## config.mk

```make
export PLATFORM = asap7
export DESIGN_NAME = cfg_chain_master
export DESIGN_NICKNAME = d
export VERILOG_FILES = /design/src/rtl/cfg_chain_master.sv
export SDC_FILE = /design/constraint.sdc
export NUM_CORES = 1
export LEC_CHECK = 0
export BUFFER_PORTS_ARGS = -buffer_cell BUFx3_ASAP7_75t_R
export CAP_MARGIN = 20
export CORE_MARGIN = 1.5
export CORE_UTILIZATION = 45
export CORNER = TC
export DETAILED_ROUTE_END_ITERATION = 10
export PLACE_DENSITY = 0.64
export SETUP_SLACK_MARGIN = 40.0
export SLEW_MARGIN = 20
export SYNTH_ARGS = -nofsm -noshare
export SYNTH_HDL_FRONTEND = slang
export SYNTH_SLANG_ARGS = --single-unit
```

## constraint.sdc

```tcl
# times in ps, capacitances in fF
create_clock -name clk -period 1590 [get_ports clk]
set_input_delay 318 -clock clk [delete_from_list [all_inputs] [get_ports clk]]
set_output_delay 318 -clock clk [all_outputs]
set_load 1 [all_outputs]
```

## src/rtl/cfg_chain_master.sv

```systemverilog
// ---------------------------------------------------------------------------
// cfg_chain_master
//
// Host-side driver for the serial configuration chain of the stream cipher
// core. A parallel configuration word {a_mux, d_en, taps, seed} is shifted
// LSB-first into the slave over exactly CFG_LEN clocks with cfg_en held high.
// During the same pass the slave's previous contents are captured from its
// serial output, so every pass also gives a readback of the old configuration.
//
// Optional feature (macro CFG_CHAIN_VERIFY_EN):
//   After the first pass and its gap, a second pass re-writes the same word
//   and captures it back. A mismatch sets verify_err, which is held until the
//   next accepted start. rd_data still reports the first-pass capture.
//
// Ports:
//   clk         clock
//   rst         asynchronous active-high reset
//   start       request a configuration pass (sampled only in IDLE)
//   wr_data     configuration word to load, bit 0 shifted first
//   rd_data     slave contents captured during the last completed pass
//   busy        high from the cycle after start is accepted until done
//   done        one-cycle pulse at the end of a pass
//   cfg_en      slave chain enable
//   cfg_sdo     serial data to the slave (slave cfg_i)
//   cfg_sdi     serial data from the slave (slave cfg_o)
//   verify_err  readback mismatch flag (only with CFG_CHAIN_VERIFY_EN)
// ---------------------------------------------------------------------------
module cfg_chain_master #(
  parameter int M          = 32,
  parameter int CFG_LEN    = 2*M+2,
  parameter int GAP_CYCLES = 2
) (
  input  logic               clk,
  input  logic               rst,
  input  logic               start,
  input  logic [CFG_LEN-1:0] wr_data,
  output logic [CFG_LEN-1:0] rd_data,
  output logic               busy,
  output logic               done,
  output logic               cfg_en,
  output logic               cfg_sdo,
  input  logic               cfg_sdi
`ifdef CFG_CHAIN_VERIFY_EN
  ,
  output logic               verify_err
`endif
);

  // The counter is shared between the shift phase and the gap phase, so
  // GAP_CYCLES is expected to be no larger than CFG_LEN.
  localparam int CW = $clog2(CFG_LEN+1);
  localparam logic [CW-1:0] LAST_BIT = CW'(CFG_LEN-1);
  localparam logic [CW-1:0] LAST_GAP = CW'(GAP_CYCLES-1);
  localparam logic [CW-1:0] CNT_ONE  = CW'(1);

  typedef enum logic [1:0] {
    IDLE  = 2'd0,
    SHIFT = 2'd1,
    GAP   = 2'd2,
    DONE  = 2'd3
  } state_t;

  state_t               state_q,   state_d;
  logic [CW-1:0]        cnt_q,     cnt_d;
  logic [CFG_LEN-1:0]   tx_sr_q,   tx_sr_d;
  logic [CFG_LEN-1:0]   rx_sr_q,   rx_sr_d;
  logic [CFG_LEN-1:0]   rd_data_q, rd_data_d;
  logic                 cfg_en_q,  cfg_en_d;
  logic                 cfg_sdo_q, cfg_sdo_d;
  logic                 busy_q,    busy_d;
  logic                 done_q,    done_d;
`ifdef CFG_CHAIN_VERIFY_EN
  logic                 second_q,     second_d;
  logic [CFG_LEN-1:0]   rx_first_q,   rx_first_d;
  logic                 verify_err_q, verify_err_d;
`endif

  // Next-state and next-output logic.
  // tx_sr rotates rather than shifting in zeros: after CFG_LEN shifts it holds
  // the latched word again, which the verify pass re-sends and compares to.
  // cfg_sdo is registered, so each SHIFT edge loads the bit that the slave
  // will sample on the following edge (tx_sr_q[1] before the rotation).
  always_comb begin
    state_d   = state_q;
    cnt_d     = cnt_q;
    tx_sr_d   = tx_sr_q;
    rx_sr_d   = rx_sr_q;
    rd_data_d = rd_data_q;
    cfg_en_d  = cfg_en_q;
    cfg_sdo_d = cfg_sdo_q;
    busy_d    = busy_q;
    done_d    = 1'b0;
`ifdef CFG_CHAIN_VERIFY_EN
    second_d     = second_q;
    rx_first_d   = rx_first_q;
    verify_err_d = verify_err_q;
`endif

    case (state_q)
      IDLE: begin
        if (start) begin
          state_d   = SHIFT;
          tx_sr_d   = wr_data;
          cnt_d     = '0;
          cfg_en_d  = 1'b1;
          cfg_sdo_d = wr_data[0];
          busy_d    = 1'b1;
`ifdef CFG_CHAIN_VERIFY_EN
          second_d     = 1'b0;
          verify_err_d = 1'b0;
`endif
        end
      end

      SHIFT: begin
        tx_sr_d   = {tx_sr_q[0], tx_sr_q[CFG_LEN-1:1]};
        rx_sr_d   = {cfg_sdi, rx_sr_q[CFG_LEN-1:1]};
        cnt_d     = cnt_q + CNT_ONE;
        cfg_sdo_d = tx_sr_q[1];
        if (cnt_q == LAST_BIT) begin
          state_d   = GAP;
          cnt_d     = '0;
          cfg_en_d  = 1'b0;
          cfg_sdo_d = 1'b0;
        end
      end

      GAP: begin
        cnt_d = cnt_q + CNT_ONE;
        if (cnt_q == LAST_GAP) begin
          cnt_d   = '0;
          state_d = DONE;
`ifdef CFG_CHAIN_VERIFY_EN
          if (!second_q) begin
            state_d    = SHIFT;
            second_d   = 1'b1;
            rx_first_d = rx_sr_q;
            cfg_en_d   = 1'b1;
            cfg_sdo_d  = tx_sr_q[0];
          end
`endif
        end
      end

      DONE: begin
        state_d = IDLE;
        done_d  = 1'b1;
        busy_d  = 1'b0;
`ifdef CFG_CHAIN_VERIFY_EN
        rd_data_d    = rx_first_q;
        verify_err_d = (rx_sr_q != tx_sr_q);
`else
        rd_data_d = rx_sr_q;
`endif
      end

      default: begin
        state_d = IDLE;
      end
    endcase
  end

  // State and output registers. Every output is a flop cleared by the
  // asynchronous reset, so a reset mid-pass drops cfg_en immediately.
  always_ff @(posedge clk or posedge rst) begin
    if (rst) begin
      state_q   <= IDLE;
      cnt_q     <= '0;
      tx_sr_q   <= '0;
      rx_sr_q   <= '0;
      rd_data_q <= '0;
      cfg_en_q  <= 1'b0;
      cfg_sdo_q <= 1'b0;
      busy_q    <= 1'b0;
      done_q    <= 1'b0;
`ifdef CFG_CHAIN_VERIFY_EN
      second_q     <= 1'b0;
      rx_first_q   <= '0;
      verify_err_q <= 1'b0;
`endif
    end else begin
      state_q   <= state_d;
      cnt_q     <= cnt_d;
      tx_sr_q   <= tx_sr_d;
      rx_sr_q   <= rx_sr_d;
      rd_data_q <= rd_data_d;
      cfg_en_q  <= cfg_en_d;
      cfg_sdo_q <= cfg_sdo_d;
      busy_q    <= busy_d;
      done_q    <= done_d;
`ifdef CFG_CHAIN_VERIFY_EN
      second_q     <= second_d;
      rx_first_q   <= rx_first_d;
      verify_err_q <= verify_err_d;
`endif
    end
  end

  assign rd_data = rd_data_q;
  assign busy    = busy_q;
  assign done    = done_q;
  assign cfg_en  = cfg_en_q;
  assign cfg_sdo = cfg_sdo_q;
`ifdef CFG_CHAIN_VERIFY_EN
  assign verify_err = verify_err_q;
`endif

endmodule

```

## asap7_excerpts/config.mk

```make
# Excerpt of asap7/config.mk
# The design's config.mk overrides what is set with ?=.
export DONT_USE_CELLS          = *x1p*_ASAP7* *xp*_ASAP7*
export DONT_USE_CELLS          += SDF* ICG*
export IO_PLACER_H             ?= M4
export IO_PLACER_V             ?= M5
export MIN_ROUTING_LAYER       ?= M2
export MIN_CLK_ROUTING_LAYER   ?= M4
export MAX_ROUTING_LAYER       ?= M7
```

## asap7_excerpts/tech.lef

```lef
# Excerpt of asap7/lef/asap7_tech_1x_201209.lef
LAYER M2
  TYPE ROUTING ;
  DIRECTION HORIZONTAL ;
  WIDTH 0.018 ;
  PITCH 0.045 0.036 ;
END M2
LAYER M3
  TYPE ROUTING ;
  DIRECTION VERTICAL ;
  PITCH 0.036 ;
  WIDTH 0.018 ;
END M3
LAYER M4
  TYPE ROUTING ;
  DIRECTION HORIZONTAL ;
  PITCH 0.048 ;
  WIDTH 0.024 ;
END M4
LAYER M5
  TYPE ROUTING ;
  DIRECTION VERTICAL ;
  PITCH 0.048 ;
  WIDTH 0.024 ;
END M5
LAYER M6
  TYPE ROUTING ;
  DIRECTION HORIZONTAL ;
  PITCH 0.064 ;
  WIDTH 0.032 ;
END M6
LAYER M7
  TYPE ROUTING ;
  DIRECTION VERTICAL ;
  PITCH 0.064 ;
  WIDTH 0.032 ;
  TYPE ROUTING ;
  DIRECTION VERTICAL ;
END M7
# Excerpt of asap7/lef/asap7sc7p5t_28_R_1x_220121a.lef
SITE asap7sc7p5t
  CLASS CORE ;
  SIZE 0.054 BY 0.270 ;
END asap7sc7p5t
```

## asap7_excerpts/setRC.tcl

```tcl
# Excerpt of asap7/setRC.tcl
# kohm/um and fF/um, for estimates until the routed wires are extracted.
set_layer_rc -layer M2 -resistance 4.62311E-02 -capacitance 1.84542E-01
set_layer_rc -layer M3 -resistance 3.63251E-02 -capacitance 1.53955E-01
set_layer_rc -layer M4 -resistance 2.03083E-02 -capacitance 1.89434E-01
set_layer_rc -layer M5 -resistance 1.93005E-02 -capacitance 1.71593E-01
set_layer_rc -layer M6 -resistance 1.18619E-02 -capacitance 1.76146E-01
set_layer_rc -layer M7 -resistance 1.25311E-02 -capacitance 1.47030E-01
set_wire_rc -signal -resistance 3.23151E-02 -capacitance 1.73323E-01
set_wire_rc -clock -resistance 5.13971E-02 -capacitance 1.44549E-01
```

## asap7_excerpts/cells.lib

```liberty
/* Parts of the Liberty data used for synthesis and timing (excerpt, values as in the source).
   Cells: for some kinds of gate, the type with the most total area after synthesis of run 1. Some
   cells of the worst setup path after layout of run 1 are included. Some of that path's arcs have
   their delay table, with only the index points near the path's slews and loads. Where several
   tables fit an arc's edges, the slowest sets its delay; tables that set no delay on this path are
   left out. Units and nominal conditions, the same in each file, are given once. Everything else is
   left out. */
/* asap7/lib/NLDM/asap7sc7p5t_AO_RVT_TT_nldm_211120.lib.gz */
library (asap7sc7p5t_AO_RVT_TT_nldm_211120) {
  delay_model : table_lookup;
  capacitive_load_unit (1,ff);
  leakage_power_unit : "1pW";
  time_unit : "1ps";
  voltage_unit : "1V";
  input_threshold_pct_fall : 50;
  input_threshold_pct_rise : 50;
  nom_temperature : 25;
  nom_voltage : 0.7;
  output_threshold_pct_fall : 50;
  output_threshold_pct_rise : 50;
  slew_lower_threshold_pct_fall : 10;
  slew_lower_threshold_pct_rise : 10;
  slew_upper_threshold_pct_fall : 90;
  slew_upper_threshold_pct_rise : 90;
  operating_conditions (PVT_0P7V_25C) {
    process : 1;
    temperature : 25;
    voltage : 0.7;
  }
  lu_table_template (delay_template_7x7_x1) {
    variable_1 : input_net_transition;
    variable_2 : total_output_net_capacitance;
  }
  cell (AOI21x1_ASAP7_75t_R) {
    area : 0.11664;
    leakage_power () {
      value : 126.959;
    }
    pin (Y) {
      direction : output;
      function : "(!A1 * !B) + (!A2 * !B)";
      timing () {
        related_pin : "B";
        timing_sense : negative_unate;
        timing_type : combinational;
        when : "(A1 * !A2)";
        cell_rise (delay_template_7x7_x1) {
          index_1 ("10, 20");
          index_2 ("0.36, 0.72");
          values ( \
            "10.3047, 11.7541", \
            "13.0771, 14.8806" \
          );
        }
      }
    }
    pin (A1) {
      direction : input;
      capacitance : 1.11252;
    }
    pin (A2) {
      direction : input;
      capacitance : 0.963289;
    }
    pin (B) {
      direction : input;
      capacitance : 1.13437;
    }
  }
}
/* asap7/lib/NLDM/asap7sc7p5t_INVBUF_RVT_TT_nldm_220122.lib.gz */
library (asap7sc7p5t_INVBUF_RVT_TT_nldm_211120) {
  lu_table_template (delay_template_7x7_x1) {
    variable_1 : input_net_transition;
    variable_2 : total_output_net_capacitance;
  }
  cell (BUFx24_ASAP7_75t_R) {
    area : 0.4374;
    pin (Y) {
      direction : output;
      function : "A";
      timing () {
        related_pin : "A";
        timing_sense : positive_unate;
        timing_type : combinational;
        cell_rise (delay_template_7x7_x1) {
          index_1 ("80, 160, 320");
          index_2 ("46.08, 92.16, 184.32");
          values ( \
            "52.5725, 62.8404, 82.0811", \
            "66.0788, 76.4984, 95.9579", \
            "83.6965, 94.4461, 113.895" \
          );
        }
      }
    }
    pin (A) {
      direction : input;
      capacitance : 2.35026;
    }
  }
}
/* asap7/lib/NLDM/asap7sc7p5t_OA_RVT_TT_nldm_211120.lib.gz */
library (asap7sc7p5t_OA_RVT_TT_nldm_211120) {
  lu_table_template (delay_template_7x7_x1) {
    variable_1 : input_net_transition;
    variable_2 : total_output_net_capacitance;
  }
  cell (OA211x2_ASAP7_75t_R) {
    area : 0.11664;
    leakage_power () {
      value : 158.446;
    }
    pin (Y) {
      direction : output;
      function : "(A1 * B * C) + (A2 * B * C)";
      timing () {
        related_pin : "B";
        timing_sense : positive_unate;
        timing_type : combinational;
        when : "(A1 * A2 * C)";
        cell_fall (delay_template_7x7_x1) {
          index_1 ("20, 40");
          index_2 ("1.44, 2.88");
          values ( \
            "40.1358, 44.159", \
            "47.7278, 51.6978" \
          );
        }
      }
    }
    pin (A1) {
      direction : input;
      capacitance : 0.488092;
    }
    pin (A2) {
      direction : input;
      capacitance : 0.516908;
    }
    pin (B) {
      direction : input;
      capacitance : 0.393812;
    }
    pin (C) {
      direction : input;
      capacitance : 0.404454;
    }
  }
}
/* asap7/lib/NLDM/asap7sc7p5t_SEQ_RVT_TT_nldm_220123.lib */
library (asap7sc7p5t_SEQ_RVT_TT_nldm_220123) {
  lu_table_template (delay_template_7x7) {
    variable_1 : input_net_transition;
    variable_2 : total_output_net_capacitance;
  }
  cell (DFFASRHQNx1_ASAP7_75t_R) {
    area : 0.37908;
    leakage_power () {
      value : 288.555;
    }
    pin (QN) {
      direction : output;
      function : "IQN";
      timing () {
        related_pin : "CLK";
        timing_sense : non_unate;
        timing_type : rising_edge;
        cell_rise (delay_template_7x7) {
          index_1 ("10, 20, 40");
          index_2 ("11.52, 23.04");
          values ( \
            "105.117, 151.12", \
            "108.496, 154.343", \
            "114.05, 160.054" \
          );
        }
      }
    }
    pin (CLK) {
      direction : input;
      capacitance : 0.462899;
    }
    pin (D) {
      direction : input;
      capacitance : 0.561679;
    }
    pin (RESETN) {
      direction : input;
      capacitance : 0.73979;
    }
    pin (SETN) {
      direction : input;
      capacitance : 1.07945;
    }
    ff (IQN,IQNN) {
      clear : "!SETN";
      clocked_on : "CLK";
      next_state : "!D";
      preset : "!RESETN";
    }
  }
}
/* asap7/lib/NLDM/asap7sc7p5t_SIMPLE_RVT_TT_nldm_211120.lib.gz */
library (asap7sc7p5t_SIMPLE_RVT_TT_nldm_211120) {
  lu_table_template (delay_template_7x7_x1) {
    variable_1 : input_net_transition;
    variable_2 : total_output_net_capacitance;
  }
  cell (AND3x1_ASAP7_75t_R) {
    area : 0.08748;
    leakage_power () {
      value : 100.76;
    }
    pin (Y) {
      direction : output;
      function : "(A * B * C)";
    }
    pin (A) {
      direction : input;
      capacitance : 0.589755;
    }
    pin (B) {
      direction : input;
      capacitance : 0.553015;
    }
    pin (C) {
      direction : input;
      capacitance : 0.55229;
    }
  }
  cell (NAND2x1_ASAP7_75t_R) {
    area : 0.08748;
    leakage_power () {
      value : 91.2355;
    }
    pin (Y) {
      direction : output;
      function : "(!A) + (!B)";
      timing () {
        related_pin : "B";
        timing_sense : negative_unate;
        timing_type : combinational;
        cell_fall (delay_template_7x7_x1) {
          index_1 ("80, 160");
          index_2 ("0.72, 1.44, 2.88");
          values ( \
            "15.9811, 21.3879, 30.0204", \
            "19.2702, 26.6206, 38.4652" \
          );
        }
      }
    }
    pin (A) {
      direction : input;
      capacitance : 0.990183;
    }
    pin (B) {
      direction : input;
      capacitance : 0.990331;
    }
  }
}
```

### Word-level counts from Yosys, hierarchy flattened

Cells that the tools add are included.

| word-level totals | value |
|---|---|
| flip-flop bits (word level) | 211 |
| input bits | 70 |
| output and inout port bits | 70 |

| cells by class | value |
|---|---|
| add/subtract/negate cells | 1 |
| equal/unequal tests | 8 |
| muxes and demuxes | 18 |
| reductions and logical operators | 9 |

Operator list:

| kind | number |
|---|---|
| 66-bit one-hot mux with 2 select lines | 1 |
| 66-bit two-way mux | 1 |
| 7-bit two-way mux | 3 |
| 7-bit one-hot mux with 3 select lines | 1 |
| 2-bit one-hot mux with 4 select lines | 1 |
| 7-bit by 1-bit adder with 7-bit output (second input constant) | 1 |
| 7-bit by 1-bit == test with 1-bit output (second input constant) | 1 |
| 7-bit == test (second input constant) | 1 |
| 2-bit two-way mux | 3 |
| 2-bit != test (second input constant) | 3 |
| 1-bit one-hot mux with 2 select lines | 3 |
| 2-bit AND reduction | 3 |
| 3-bit AND reduction | 2 |
| 1-bit two-way mux | 5 |
| 2-bit == test (second input constant) | 2 |
| 2-bit nonzero test | 2 |
| 3-bit nonzero test | 1 |
| 2-bit by 1-bit == test with 1-bit output (second input constant) | 1 |
| 2-bit zero test | 1 |

### Depth between registers and ports, before layout

Gate-level depths: netlist of run 1.

| depth | value |
|---|---|
| depth in word-level cells | 3 |
| gate-level depth with buffers | 7 |
| mapped depth without buffers | 5 |

### Least setup slack after synthesis of run 1

OpenSTA, ideal clock, no wires.

| path | value |
|---|---|
| path kind | input to register |
| start point | in start |
| end point | reg cnt_q[3] |
| arrival time | 455.7 ps |
| required time | 1571.4 ps |
| setup slack | 1115.7 ps |
| stages on the path | 5 |
| path buffers | 0 |
| cells stage by stage | INVx1 > AND3x2 > OR5x1 > XOR2x2 > AND2x4 |

| between the ends | value |
|---|---|
| word-level cells in the longest chain between the ends | 2 |

Ends and longest elaborated chain:

| element | line | text |
|---|---|---|
| start, declared | 35 | `input logic start,` |
| 2-bit != test (no line) | n/a |  |
| 2-bit AND reduction (no line) | n/a |  |
| end signal, assigned | 183 | `cnt_q <= cnt_d;` |
| end, declared | 64 | `logic [CW-1:0] cnt_q, cnt_d;` |

Every way passes these cells.
A chain may end at the register's enable or synchronous reset.

### Worst setup path after layout of run 1

| path | value |
|---|---|
| start point | reg state_q[0] |
| end point | reg tx_sr_q[51] |

| between the ends | value |
|---|---|
| word-level cells in the longest chain between the ends | 3 |

Ends and longest elaborated chain:

| element | line | text |
|---|---|---|
| start, declared | 63 | `state_t state_q, state_d;` |
| start signal, assigned | 182 | `state_q <= state_d;` |
| 2-bit by 1-bit == test with 1-bit output or 2-bit zero test (tied branches) | 99 | `case (state_q)` |
| 2-bit nonzero test (no line) or 2-bit != test (tied branches) | n/a |  |
| 2-bit AND reduction (no line) | n/a |  |
| end signal, assigned | 184 | `tx_sr_q <= tx_sr_d;` |
| end, declared | 65 | `logic [CFG_LEN-1:0] tx_sr_q, tx_sr_d;` |

Several ways; a longest one is shown, not always the timed one.

### Cells and area after synthesis of run 1, for the excerpt's cell types

Cells by type:

| cell | number | area (um^2) |
|---|---|---|
| DFFASRHQNx1 | 211 | 79.986 |
| AOI21x1 | 135 | 15.746 |
| NAND2x1 | 133 | 11.635 |
| OA211x2 | 67 | 7.815 |
| AND3x1 | 68 | 5.949 |
| other types (26) | 259 | 21.331 |
| total | 873 | 142.461 |

### Slew, load and delay along the final worst setup path of run 1

Loads are pin plus wire capacitance. Wire resistance can move a delay away from a plain table lookup.

| start of the path | value |
|---|---|
| path kind | register to register |
| launch clock arrival | 95.7 ps |

Arc by arc:

| cell | timing arc | transitions | wire delay to the input (ps) | slew at the input (ps) | fanout | output load (fF) | cell delay (ps) |
|---|---|---|---|---|---|---|---|
| DFFASRHQNx1 | CLK->QN | rise->rise | 0.0 | 15.0 | 14 | 12.77 | 110.2 |
| INVx3 | A->Y | rise->fall | 3.4 | 128.0 | 71 | 53.04 | 93.0 |
| NAND2x2 | B->Y | fall->rise | 12.7 | 160.0 | 31 | 27.68 | 115.1 |
| BUFx6f | A->Y | rise->rise | 6.5 | 157.9 | 38 | 44.58 | 61.9 |
| BUFx24 | A->Y | rise->rise | 13.9 | 90.0 | 58 | 57.96 | 49.8 |
| NAND2x1 | B->Y | rise->fall | 24.2 | 84.4 | 1 | 0.69 | 15.9 |
| OA211x2 | B->Y | fall->fall | 0.1 | 20.5 | 1 | 1.25 | 39.8 |
| AOI21x1 | B->Y | fall->rise | 0.1 | 18.9 | 1 | 0.62 | 14.0 |

| end of the path | value |
|---|---|
| arrival time | 656.4 ps |
| required time | 1661.6 ps |
| setup slack | 1005.2 ps |

==> results.md, run 1 <==
Clocking:
- The TritonCTS clock tree is done.
- The insertion delay to the later sink of the worst-skew pair is 97 ps.
- CTS placed an instance of BUFx4_ASAP7_75t_R at the clock tree root.
- The TritonCTS sink count is ~210.
- For this design, the CTS-stage hold fixing added 0 buffers.
- The worst-case clock buffer depth is 3.
- The maximum level of the CTS H-tree is 1.
- Clock-pin slew was measured on the worst setup and hold paths at about 15 ps.
- The post-CTS setup-driven buffer insertion count is 0.
- Buffers inserted during clock tree synthesis total 26.
- The number of cells upsized or downsized after cts is 0.

Floorplanning:
- 140 I/O pins were placed.
- The die is a little over 20 um wide.
- The standard-cell row count is between 60 and 70.
- The core area is between 300 and 400 sq um.
- The area of the die is ~430 sq um.
- The floorplan die height is 20.8 um.
- The effective utilization at floorplan is a little under half.

Global route:
- In the global route stage, M2 resource usage came out at roughly 17%.
- The number of global-route vias before repair is 8228.
- The total overflow left after global routing is 0.
- Global routing used under 10% of the available M4 tracks.
- Entering global routing, the biggest net connects roughly 140 pins.
- The wire length of the first global-routing pass is between 4000 and 5000 um.
- The global-route layer with the greatest usage is M2.
- For this run, the total global-route usage over all layers was measured as under 10%.
- In the global route stage, M3 resource usage came out at roughly an eighth.

Timing:
- The part of the cycle the worst path needs is about 37%.
- The count of pins over their slew limit is 0.
- The final-report hold violation count is 0.
- For the final routed database, the setup TNS stands at 0 ps.
- At the pin with the least slew margin, the transition time is approximately 210 ps.
- The maximum clock skew at final layout is just over 7 ps.
- For this run, the top clock speed supported by timing is 1.71 GHz.
- Setup repair after global routing left no endpoint under its margin.
- The shortest clock period the worst path allows after layout is around 580 ps.
- The setup slack after layout is between 1000 and 1500 ps.
- The worst slew margin relative to its limit is 33.3%.
- The setup violation total in the final timing report is 0.

Critical path:
- The element type at the critical path start is a register.
- The library cell contributing the largest single delay on the critical path is NAND2x2_ASAP7_75t_R.
- STA classifies the critical path endpoint as a register.
- The worst setup path is of the reg2reg kind.
- STA puts the critical path data arrival time at between 600 and 700 ps.
- The maximum single-stage delay on the critical path is around 120 ps.
- For the worst setup path, the data required time is around 1700 ps.
- The maximum fanout along the worst path is 71.
- The critical path goes through INVx3, NAND2x2, BUFx6f, BUFx24, NAND2x1, OA211x2, AOI21x1.

Final layout:
- The count of inserted antenna diode cells is 0.
- In the final layout, the share of cells above drive strength 1 is between 20% and 30%.
- The final cell area excluding filler cells is roughly 170 sq um.
- At the end of the flow, the number of nets in the layout was 1261.
- The area growth from synthesis to layout is 19.9%.
- Fill cells in the final layout number 1636.

Run status:
- The flow ran to the end, and the final reports show no timing, DRC or antenna violations.

Logic synthesis:
- Yosys attributes the largest share of cell area to DFFASRHQNx1_ASAP7_75t_R 56%, AOI21x1_ASAP7_75t_R 11%, NAND2x1_ASAP7_75t_R 8.2%, OA211x2_ASAP7_75t_R 5.5%, OA21x2_ASAP7_75t_R 5.2%.
- The cell area after synthesis is 142 sq um.
- The biggest area contributor in the post-synthesis netlist is DFFASRHQNx1_ASAP7_75t_R.
- The number of library cell types mapped by synthesis is 31.
- A synthesized cell averages about 0.16 sq um.
- After technology mapping, the gate count stands at a little under 900.
- The total number of yosys warnings is 1.
- The share of Yosys cell area claimed by the top area cell type is a little under three fifths.
- After synthesis the netlist holds a flip-flop and latch count of around 210.
- The sequential element share of the synthesized area is about 56%.

Route:
- The first-iteration detailed-routing DRC count is around 280.
- The number of remaining DRC errors is 0.
- After detailed routing, the average wire length per cell comes to around 1.8 um.
- The final layout contains routed wiring with a total length of 2440 um.
- Detailed routing inserted a total of between 8000 and 9000 vias.
- In the routed layout, each cell is associated on average with a via count of about 6.7.
- In this run the remaining antenna-violating nets after routing total 0.
- The count of TritonRoute iterations in the first routing pass is 4.

Place:
- Summing all placed instances gives a cell area of roughly 160 sq um.
- The placer's final routability congestion estimate is between 0.5 and 0.6.
- The pre-CTS setup slack is between 1000 and 1500 ps.
- During placement, the flow inserted port buffers numbering 139.
- The placed wire-length estimate after detailed placement is 1560 um.

Power and ir drop:
- The power per cell area is between 4000 and 5000 nW/um^2.
- The maximum vdd ir drop is 0.826 mV.
- Summed over all cells, the static leakage comes to roughly 120 nW.

Hold path:
- The classification of the worst-slack hold path is reg2reg.

Job:
- The max-cap violation count is 0.
Yosys cell counts, drive strengths merged:
master	count
AOI22	1
TIEHI	1
AO21	6
OR2	1
AOI21	135
OR3	4
OR4	4
OAI21	3
AND2	7
DFFASRHQN	211
XOR2	4
OA211	67
NAND2	134
AO221	1
OR5	1
INV	77
BUF	70
AND3	71
NOR2	1
OA21	72
AO22	1
AND5	1
logic make-up (layout without fill, tap and decap cells):
kind of cell	Yosys count	after routing	synth area share (%)
AO/OA/AOI/OAI	286	286	22.6
buffers and inverters	147	271	6.78
other	1	211	0.0307
flip-flops	211	211	56.1
XOR/XNOR	4	4	0.450
AND/OR/NAND/NOR	224	224	14.0
power by group:
part | switching, W | internal, W | total (W)
Combinational | 0.000101 | 0.000141 | 0.000243
Clock | 0.0000539 | 0.0000755 | 0.000129
Sequential | 0.0000613 | 0.000269 | 0.000330
state kept, by name, indices dropped and copies added, names as in the netlist:
signal   cells
busy         1
cfg_en       1
cfg_sdo      1
cnt_q        7
done         1
rd_data     66
rx_sr_q     66
state_q      2
tx_sr_q     66
layout make-up:
class                   instances  area, sq um  share of cell area, %
flip-flops and latches        211         80.0                   46.8
well taps                     130         3.79                   2.22
clock inverters                 1       0.0875                 0.0512
inverters                      77         3.46                   2.02
clock buffers                  43         6.44                   3.77
multi-input cells             514         52.8                   30.9
tie cells                     211         9.23                   5.40
repair buffers                150         15.0                   8.81
final timing paths:
kind                                         start                      end  slack [ps]  cells after the start
min in group asynchronous                      rst  tx_sr_q[46]$_DFFE_PP0P_         253                      2
max reg2reg                 state_q[0]$_DFFE_PP0P_  tx_sr_q[51]$_DFFE_PP0P_        1005                      7
max                         state_q[0]$_DFFE_PP0P_  tx_sr_q[51]$_DFFE_PP0P_        1005                      7
min reg2reg                tx_sr_q[50]$_DFFE_PP0P_  tx_sr_q[50]$_DFFE_PP0P_          56                      1
max in group asynchronous                      rst  rd_data[55]$_DFFE_PP0P_        1126                      5
min                        tx_sr_q[50]$_DFFE_PP0P_  tx_sr_q[50]$_DFFE_PP0P_          56                      1
stage by stage:
stage                     std cells  hold slack, ps  util [%]  total power (W)
after floorplan                1083            55.0         -         0.000517
after global placement         1288            56.6      52.0         0.000575
after detailed placement       1288            56.9      52.0         0.000578
after CTS                      1332            56.7      54.1         0.000707
after global routing           1337            57.0      54.8         0.000730
final                          1337            56.3      54.8         0.000702
metal layers:
layer | share of wire (%) | routed length (um) | vias to the layer above
M1 | - | - | 3356
M2 | 41 | 990 | 5061
M3 | 45 | 1100 | 439
M4 | 11 | 259 | 92
M5 | 3.6 | 88 | 0
M6 | 0 | 0 | 0
M7 | 0 | 0 | -
worst max-delay path, delay by kind of cell (launching register included):
family          cells  cell delay (ps)
compound gates      2               54
simple gates        2              131
flops               1              110
buf+inv             3              205
cell usage in the layout (no fill, tap or decap), types with 2 or more instances in the layout:
master                   instances
BUFx4_ASAP7_75t_R                3
AOI21x1_ASAP7_75t_R            135
AO21x1_ASAP7_75t_R               5
XOR2x2_ASAP7_75t_R               4
OR4x1_ASAP7_75t_R                4
NAND2x1_ASAP7_75t_R            133
OAI21x1_ASAP7_75t_R              3
DFFASRHQNx1_ASAP7_75t_R        211
AND3x1_ASAP7_75t_R              68
OR3x1_ASAP7_75t_R                4
AND3x2_ASAP7_75t_R               3
BUFx24_ASAP7_75t_R               5
BUFx2_ASAP7_75t_R                9
INVx1_ASAP7_75t_R               74
BUFx3_ASAP7_75t_R              142
AND2x2_ASAP7_75t_R               6
BUFx8_ASAP7_75t_R               29
BUFx10_ASAP7_75t_R               2
OA21x2_ASAP7_75t_R              72
BUFx6f_ASAP7_75t_R               3
TIEHIx1_ASAP7_75t_R            211
INVx4_ASAP7_75t_R                2
OA211x2_ASAP7_75t_R             67
Power figures use the tool's default switching activity.
==> inputs of run 2 (changes only) <==
--- a/config.mk
+++ b/config.mk
@@ -5,13 +5,14 @@
 export SDC_FILE = /design/constraint.sdc
 export NUM_CORES = 1
 export LEC_CHECK = 0
+export ABC_AREA = 1
 export BUFFER_PORTS_ARGS = -buffer_cell BUFx3_ASAP7_75t_R
 export CAP_MARGIN = 20
 export CORE_MARGIN = 1.5
 export CORE_UTILIZATION = 45
 export CORNER = TC
 export DETAILED_ROUTE_END_ITERATION = 10
-export PLACE_DENSITY = 0.64
+export PLACE_DENSITY = 0.67
 export SETUP_SLACK_MARGIN = 40.0
 export SLEW_MARGIN = 20
 export SYNTH_ARGS = -nofsm -noshare
==> constraint.sdc (replaced) <==
# times in ps, capacitances in fF
create_clock -name clk -period 520 [get_ports clk]
set_input_delay 104 -clock clk [delete_from_list [all_inputs] [get_ports clk]]
set_output_delay 104 -clock clk [all_outputs]
set_load 1 [all_outputs]
==> run 2 against run 1 <==
Flip-flop and latch count unchanged; hold slack worse by 35 ps; via count up 1.8%; first-iteration DRC count up 5.1%; clock power rose to 3.1 times the previous value; synthesized cell count up 15%; register-to-register slack worse by 870 ps; global-route usage up 0.11 points; total power up 14%; cell area up 2.2%; utilization down 0.30 points; largest cell class unchanged; largest power group is now clock.
==> results.md, run 2 <==
Final layout:
- The count of inserted antenna diode cells is 0 (unchanged).
- The utilization after layout is 54.5% (was 54.8%).
- Commonest non-fill, non-tap cells in the layout: 211 x DFFASRHQNx1_ASAP7_75t_R, 211 x TIEHIx1_ASAP7_75t_R, 203 x NOR2x1_ASAP7_75t_R (was 211 x DFFASRHQNx1_ASAP7_75t_R, 211 x TIEHIx1_ASAP7_75t_R, 142 x BUFx3_ASAP7_75t_R).
- The number of nets at the end of the flow is 1400 (was 1261).
- The final cell area excluding filler cells was 175 sq um (was 171 sq um).
- The synthesis-to-finish area growth is 19.7% (was 19.9%).
- The fraction of layout instances using a drive strength above 1 was 20.2% (was 29.3%).

Run status:
- Result of the run: complete, no violations (unchanged).

Route:
- The routed length per placed instance is 1.70 um (was 1.83 um).
- The overall routed net length is 2510 um (was 2440 um).
- The number of routed nets with antenna violations was 0 (unchanged).
- The total via count in the routed design is 9109 (was 8948).
- The number of remaining DRC errors is 0 (unchanged).
- The detailed-route vias per instance is 6.16 (was 6.69).
- The routed length on M3 came to 1220 um (was 1100 um).
- The count of TritonRoute iterations in the first routing pass came to 3 (was 4).
- The routed length on M4 was 176 um (was 259 um).
- The wire length on M2 was 1010 um (was 990 um).
- The first-iteration detailed-routing DRC count is 289 (was 275).

Logic synthesis:
- The synthesized area divided by synthesized cell count is 0.146 sq um (was 0.163 sq um).
- The count of mapped cells out of synthesis is 1002 (was 873).
- The simple-gate share of the synthesized area came to 17.6% (was 14.0%).
- The share of Yosys cell area claimed by the top area cell type is 54.8% (was 56.1%).
- The sequential element share of the synthesized area was 54.8% (was 56.1%).
- The fraction of the mapped netlist area in compound gates is 18.6% (was 22.6%).
- The number of flip-flops and latches in the synthesized netlist is 211 (unchanged).
- The largest family of logic cells by synthesized area is compound AO/OA/AOI/OAI gates (unchanged).
- The proportion of synthesized flip-flops having asynchronous set or reset is 100% (unchanged).
- The synthesized-area fraction occupied by adder cells is 0% (unchanged).
- The dominant cell type by area after synthesis is DFFASRHQNx1_ASAP7_75t_R (unchanged).
- The cell area after synthesis is 146 sq um (was 142 sq um).
- The top flip-flop cell by instance count after synthesis is DFFASRHQNx1_ASAP7_75t_R (unchanged).
- The total number of yosys warnings is 1 (unchanged).
- The post-synthesis share of cell area spent on xor and xnor gates is 0.660% (was 0.450%).
- The number of library cell types mapped by synthesis was 27 (was 31).
- List of most frequent post-synthesis cells: 211 x DFFASRHQNx1_ASAP7_75t_R, 203 x NOR2x1_ASAP7_75t_R, 201 x AO21x1_ASAP7_75t_R (was 211 x DFFASRHQNx1_ASAP7_75t_R, 135 x AOI21x1_ASAP7_75t_R, 133 x NAND2x1_ASAP7_75t_R).
- The cell with the most instances after synthesis is DFFASRHQNx1_ASAP7_75t_R (unchanged).
- Most area-consuming cells after synthesis: DFFASRHQNx1_ASAP7_75t_R 55%, NOR2x1_ASAP7_75t_R 12%, AO21x1_ASAP7_75t_R 12%, AOI21x1_ASAP7_75t_R 5.4%, INVx1_ASAP7_75t_R 4.6% (was DFFASRHQNx1_ASAP7_75t_R 56%, AOI21x1_ASAP7_75t_R 11%, NAND2x1_ASAP7_75t_R 8.2%, OA211x2_ASAP7_75t_R 5.5%, OA21x2_ASAP7_75t_R 5.2%).

Clocking:
- The clock-pin slew on the worst setup and hold paths is 16 ps (was 15 ps).
- The insertion delay to the later sink of the worst-skew pair is 97 ps (about the same).
- The post-CTS setup-driven buffer insertion count is 0 (unchanged).
- The TritonCTS sink count is 211 (unchanged).
- The count of hold-fix buffers inserted at cts came to 0 (unchanged).
- The worst-case clock buffer depth is 3 (unchanged).
- The number of cells upsized or downsized after cts was 0 (unchanged).
- The maximum level of the CTS H-tree was 1 (unchanged).
- The TritonCTS clock tree is done (unchanged).
- The master cell of the clock root buffer was BUFx4_ASAP7_75t_R (unchanged).
- The number of buffers added by the clock tree synthesis step is 25 (was 26).

Timing:
- RSZ-0062 raised after global routing: false (unchanged).
- The count of pins over their slew limit came to 0 (unchanged).
- The part of the cycle the worst path needs is 74.0% (was 36.8%).
- The shortest clock period the worst path allows after layout is 385 ps (was 585 ps).
- The final-report hold violation count is 0 (unchanged).
- The maximum clock skew at final layout is 6.78 ps (was 7.19 ps).
- The worst slew margin relative to its limit came to 23.8% (was 33.3%).
- The transition time at the pin with the least slew margin is 244 ps (was 213 ps).
- The setup violation total in the final timing report is 0 (unchanged).
- The final-layout setup total negative slack is 0 ps (unchanged).
- The achievable frequency is 2.60 GHz (was 1.71 GHz).

Place:
- The post-place instance area was 167 sq um (was 162 sq um).
- The placed wire-length estimate after detailed placement came to 1690 um (was 1560 um).
- The number of buffers inserted by port buffering is 139 (unchanged).
- The placer's final routability congestion estimate came to 0.531 (was 0.522).

Power and ir drop:
- The power per cell area was 4570 nW/um^2 (was 4110 nW/um^2).
- The internal power is 0.000599 W (was 0.000485 W).
- The switching power total came to 0.000199 W (was 0.000217 W).
- The part of the total power dissipated in the clock network is 50.8% (was 18.4%).
- The logic gate share of total power is 5.6% (was 34.5%).
- The share of power burned in registers is 43.6% (was 47.0%).
- The leakage component of the power is 145 nW (was 123 nW).
- The maximum vdd ir drop is 1.48 mV (was 0.826 mV).
- The switching share of power is 24.9% (was 30.9%).
- The total chip power was 0.000797 W (was 0.000702 W).

Hold path:
- The classification of the worst-slack hold path is in2async (was reg2reg).

Critical path:
- The library cell contributing the largest single delay on the critical path was DFFASRHQNx1_ASAP7_75t_R (was NAND2x2_ASAP7_75t_R).
- The number of buffers and inverters on the critical path was 2 (was 3).
- Counting stages on the worst path, the most repeated cell is NOR2x1_ASAP7_75t_R.
- The worst path required time came to 591 ps (was 1662 ps).
- The maximum fanout along the worst path was 83 (was 71).
- The data arrival at the endpoint of the critical path is 456 ps (was 656 ps).
- The maximum single-stage delay on the critical path is 92 ps (was 115 ps).
- The start-to-end type of the worst setup path is reg2reg (unchanged).
- The type of element capturing the critical path is a register (unchanged).
- Cell-by-cell trace of the critical path: NOR2x1, BUFx10, BUFx24, NOR2x1, AO21x1, AOI21x1 (was INVx3, NAND2x2, BUFx6f, BUFx24, NAND2x1, OA211x2, AOI21x1).
- The dominant delay contributor by cell family on the critical path is buffers and inverters (unchanged).
- The element type at the critical path start is a register (unchanged).

Job:
- The max-cap violation count is 0 (unchanged).

Global route:
- The global router's overall resource usage is 6.91% (was 6.80%).
- The wire length of the first global-routing pass is 4110 um (was 4030 um).
- The number of global-route vias before repair is 8513 (was 8228).
- The total congestion overflow after global routing was 0 (unchanged).
- The largest net degree at the start of global routing is 128 (was 137).

Floorplanning:
- The I/O pin count came to 140 (unchanged).
- The floorplan die height is 21.0 um (was 20.8 um).
- The core area is 320 sq um (was 312 sq um).
- The effective utilization at floorplan was 45.5% (was 45.7%).
- The area of the die is 441 sq um (was 432 sq um).
- The floorplan die width was 21.0 um (was 20.8 um).
- The standard-cell row count is 66 (was 65).
-- run 2: power by group through the flow --
stage	combinational (W)	clock [W]	sequential, W
4_1_cts	0.0000449	0.000411	0.000348
5_1_grt	0.0000484	0.000426	0.000348
3_3_place_gp	0.0000449	0	0.000356
2_1_floorplan	0.0000266	0	0.000357
6_report	0.0000449	0.000405	0.000348
3_5_place_dp	0.0000448	0	0.000356
-- run 2: through the flow --
stage	worst slack [ps]	std cells	hold slack, ps
floorplan	135	1212	56.4
global placement	183	1433	58.7
detailed placement	172	1433	60.3
CTS	169	1477	22.0
global route	126	1479	20.1
finish	135	1479	21.5
-- run 2: cells by family after synthesis --
kind of cell | Yosys count
compound gates | 281
xor+xnor | 6
buf+inv | 213
flops | 211
other cells | 1
simple gates | 290
-- run 2: final cells by class --
cell class,instances,area [sq um]
repair buffers,150,14.2
flip-flops and latches,211,80.0
fillers,1759,146
inverters,154,6.84
tie cells,211,9.23
multi-input cells,577,53.8
well taps,132,3.85
clock inverters,1,0.0729
clock buffers,43,6.65
-- run 2: final timing paths --
path / start / end / slack, ps / cells after the start
min in group clk: cfg_sdi / rx_sr_q[65]$_DFFE_PP0P_ / 26 / 2
worst max register to register: state_q[0]$_DFFE_PP0P_ / tx_sr_q[49]$_DFFE_PP0P_ / 135 / 6
max in group asynchronous: rst / cfg_sdo$_DFFE_PP0P_ / 330 / 3
worst min-delay path: rst / state_q[1]$_DFFE_PP0P_ / 22 / 2
worst min register to register: cfg_sdo$_DFFE_PP0P_ / cfg_sdo$_DFFE_PP0P_ / 60 / 1
worst max-delay path: state_q[0]$_DFFE_PP0P_ / tx_sr_q[49]$_DFFE_PP0P_ / 135 / 6
-- run 2: metal layers --
layer | share of wire [%] | up-vias | track usage [%]
M7 | 0 | - | 0
M2 | 40 | 5049 | 16.4
M4 | 7.0 | 127 | 1.96
M3 | 49 | 387 | 13.8
M5 | 4.0 | 0 | 1.78
M1 | - | 3546 | -
M6 | 0 | 0 | 0
==> inputs of run 3 (changes only) <==
--- a/config.mk
+++ b/config.mk
@@ -12,7 +12,7 @@
 export CORE_UTILIZATION = 45
 export CORNER = TC
 export DETAILED_ROUTE_END_ITERATION = 10
-export PLACE_DENSITY = 0.67
+export PLACE_DENSITY = 0.64
 export SETUP_SLACK_MARGIN = 40.0
 export SLEW_MARGIN = 20
 export SYNTH_ARGS = -nofsm -noshare
==> constraint.sdc (replaced) <==
# times in ps, capacitances in fF
create_clock -name clk -period 370 [get_ports clk]
set_input_delay 74 -clock clk [delete_from_list [all_inputs] [get_ports clk]]
set_output_delay 74 -clock clk [all_outputs]
set_load 1 [all_outputs]
==> run 3 against run 2 <==
Worst setup slack worse by 73 ps; final cell count is 0.47% higher; largest power group unchanged; first-iteration DRC count grew 2.4%; sequential power is 41% higher; via count shrank 0.27%; critical path depth is 1 lower; clock skew increased by 0.10 ps.
==> results.md, run 3 (synthesis results as in run 2) <==
Clocking:
- The clock-pin slew on the worst setup and hold paths is 15 ps (was 16 ps).
- The number of cells upsized or downsized after cts came to 0 (unchanged).
- The master cell of the clock root buffer is BUFx4_ASAP7_75t_R (unchanged).
- The maximum level of the CTS H-tree came to 1 (unchanged).
- The TritonCTS clock tree is done (unchanged).
- The number of buffers added by the clock tree synthesis step was 25 (unchanged).
- The worst-case clock buffer depth is 3 (unchanged).
- The TritonCTS sink count is 211 (unchanged).
- The insertion delay to the later sink of the worst-skew pair was 96 ps (was 97 ps).

Power and ir drop:
- The maximum vdd ir drop is 1.88 mV (was 1.48 mV).
- The internal power is 0.000785 W (was 0.000599 W).
- The switching power total is 0.000275 W (was 0.000199 W).
- The leakage component of the power came to 145 nW (about the same).
- The part of the total power dissipated in the clock network is 47.8% (was 50.8%).
- The power per cell area came to 6080 nW/um^2 (was 4570 nW/um^2).
- The switching share of power came to 25.9% (was 24.9%).
- The logic gate share of total power was 6.1% (was 5.6%).
- The total chip power is 0.00106 W (was 0.000797 W).
- The share of power burned in registers is 46.1% (was 43.6%).

Floorplanning:
- The area of the die came to 441 sq um (unchanged).
- The core area was 320 sq um (unchanged).
- The I/O pin count is 140 (unchanged).
- The standard-cell row count is 66 (unchanged).
- The floorplan die height came to 21.0 um (unchanged).
- The floorplan die width is 21.0 um (unchanged).
- The effective utilization at floorplan is 45.5% (unchanged).

Timing:
- The transition time at the pin with the least slew margin is 189 ps (was 244 ps).
- The final-report hold violation count was 0 (unchanged).
- The worst slew margin relative to its limit was 41.0% (was 23.8%).
- The count of pins over their slew limit is 0 (unchanged).
- The achievable frequency is 3.25 GHz (was 2.60 GHz).
- RSZ-0062 raised after global routing: false (unchanged).
- The setup violation total in the final timing report is 0 (unchanged).
- The part of the cycle the worst path needs is 83.2% (was 74.0%).
- The maximum clock skew at final layout is 6.89 ps (was 6.78 ps).
- The final-layout setup total negative slack was 0 ps (unchanged).
- The shortest clock period the worst path allows after layout came to 308 ps (was 385 ps).

Critical path:
- The maximum fanout along the worst path came to 47 (was 83).
- The number of buffers and inverters on the critical path is 1 (was 2).
- Cell-by-cell trace of the critical path: NOR2x1, BUFx6f, NOR2x1, AO21x1, AOI21x1 (was NOR2x1, BUFx10, BUFx24, NOR2x1, AO21x1, AOI21x1).
- The element type at the critical path start is a register (unchanged).
- The maximum single-stage delay on the critical path is 92 ps (about the same).
- The type of element capturing the critical path is a register (unchanged).
- The total number of cells along the worst setup path is 5 (was 6).
- The most frequent cell on the critical path is NOR2x1_ASAP7_75t_R (unchanged).
- The worst path required time was 443 ps (was 591 ps).
- The start-to-end type of the worst setup path is reg2reg (unchanged).
- The dominant delay contributor by cell family on the critical path is flip-flops (was buffers and inverters).
- The data arrival at the endpoint of the critical path is 381 ps (was 456 ps).
- The library cell contributing the largest single delay on the critical path is DFFASRHQNx1_ASAP7_75t_R (unchanged).
- The number of cells on the worst reg-to-reg path is 5 (was 6).

Place:
- The placer's final routability congestion estimate is 0.542 (was 0.531).
- The number of buffers inserted by port buffering is 139 (unchanged).
- The placed wire-length estimate after detailed placement was 1780 um (was 1690 um).

Route:
- The overall routed net length is 2540 um (was 2510 um).
- The routed length per placed instance came to 1.71 um (was 1.70 um).
- The first-iteration detailed-routing DRC count is 296 (was 289).
- The count of TritonRoute iterations in the first routing pass was 4 (was 3).
- The number of routed nets with antenna violations came to 0 (unchanged).
- The detailed-route vias per instance came to 6.11 (was 6.16).
- The total via count in the routed design was 9084 (was 9109).
- The number of remaining DRC errors was 0 (unchanged).

Global route:
- The number of global-route vias before repair is 8456 (was 8513).
- The largest net degree at the start of global routing is 81 (was 128).
- The global router's overall resource usage is 6.96% (was 6.91%).
- The wire length of the first global-routing pass is 4150 um (was 4110 um).
- The total congestion overflow after global routing is 0 (unchanged).

Final layout:
- The synthesis-to-finish area growth is 19.6% (was 19.7%).
- The number of fill cells in the layout is 1738 (was 1759).
- The fraction of layout instances using a drive strength above 1 is 20.6% (was 20.2%).
- Commonest non-fill, non-tap cells in the layout: 211 x DFFASRHQNx1_ASAP7_75t_R, 211 x TIEHIx1_ASAP7_75t_R, 203 x NOR2x1_ASAP7_75t_R (unchanged).
- The total area of sequential cells is 80.0 sq um (unchanged).
- The area of combinational cells with multiple inputs is 53.8 sq um (unchanged).
- The number of nets at the end of the flow is 1412 (was 1400).
- The count of inserted antenna diode cells was 0 (unchanged).

Hold path:
- The classification of the worst-slack hold path is in2async (unchanged).

Job:
- The max-cap violation count is 0 (unchanged).

Run status:
- Result of the run: complete, no violations (unchanged).
==> run 3: cell types whose count changed in the layout (fill, tap and decap cells not counted) <==
cell	previous run	this run
BUFx8_ASAP7_75t_R	31	24
BUFx24_ASAP7_75t_R	2	0
BUFx6f_ASAP7_75t_R	3	12
BUFx2_ASAP7_75t_R	7	11
BUFx3_ASAP7_75t_R	143	146
==> run 3: worst paths after layout <==
check / from / to / slack, ps
setup reg to reg: state_q[0]$_DFFE_PP0P_ / tx_sr_q[48]$_DFFE_PP0P_ / 62
max in group asynchronous: rst / cnt_q[1]$_DFFE_PP0P_ / 230
hold / removal: rst / rd_data[5]$_DFFE_PP0P_ / 2
hold reg to reg: cfg_sdo$_DFFE_PP0P_ / cfg_sdo$_DFFE_PP0P_ / 60
setup / recovery: state_q[0]$_DFFE_PP0P_ / tx_sr_q[48]$_DFFE_PP0P_ / 62
min in group clk: wr_data[0] / tx_sr_q[0]$_DFFE_PP0P_ / 5
==> run 3: metrics by stage <==
stage / worst slack [ps] / area [sq um] / instances / utilization (%) / hold slack, ps
detailed placement: 67.9 / 169 / 1445 / 52.6 / 58.7
finish: 62.2 / 174 / 1486 / 54.4 / 1.94
global placement: 71.1 / 169 / 1445 / 52.6 / 59.4
floorplan: 114 / 155 / 1212 / - / 56.4
CTS: 64.9 / 174 / 1486 / 54.4 / 0.709
global route: 50.3 / 174 / 1486 / 54.4 / 0.143
==> run 3: layout make-up <==
| class | count | area share, % |
|---|---|---|
| sequential | 211 | 45.9 |
| multi-input combinational | 577 | 30.8 |
| timing repair buffer | 162 | 8.65 |
| tie | 211 | 5.29 |
| inverter | 154 | 3.92 |
| clock buffer | 38 | 3.19 |
| tap | 132 | 2.21 |
| clock inverter | 1 | 0.0418 |
==> run 3: power groups by stage <==
stage	logic [W]	clock network (W)	registers [W]
after floorplan	0.0000374	0	0.000501
after global placement	0.0000638	0	0.000500
after detailed placement	0.0000641	0	0.000500
after CTS	0.0000647	0.000517	0.000489
after global routing	0.0000693	0.000539	0.000489
final	0.0000645	0.000506	0.000489
==> run 3: what timing repair did <==
item	CTS	global route
setup buffers	0	0
hold buffers	2	0
endpoints found under the hold margin	28	0
==> run 3: tightest hold or removal path: cells and delay by family <==
kind | cells | cell delay (ps)
buffers and inverters | 3 | 58
==> run 3: layer usage <==
layer	global-route usage, %	vias to the layer above	wire (um)	share of wire (%)
M7	0	-	0	0
M6	0	0	0	0
M5	1.80	0	111	4.4
M4	1.90	125	180	7.1
M3	13.8	383	1220	48
M2	16.8	5011	1030	40
M1	-	3565	-	-
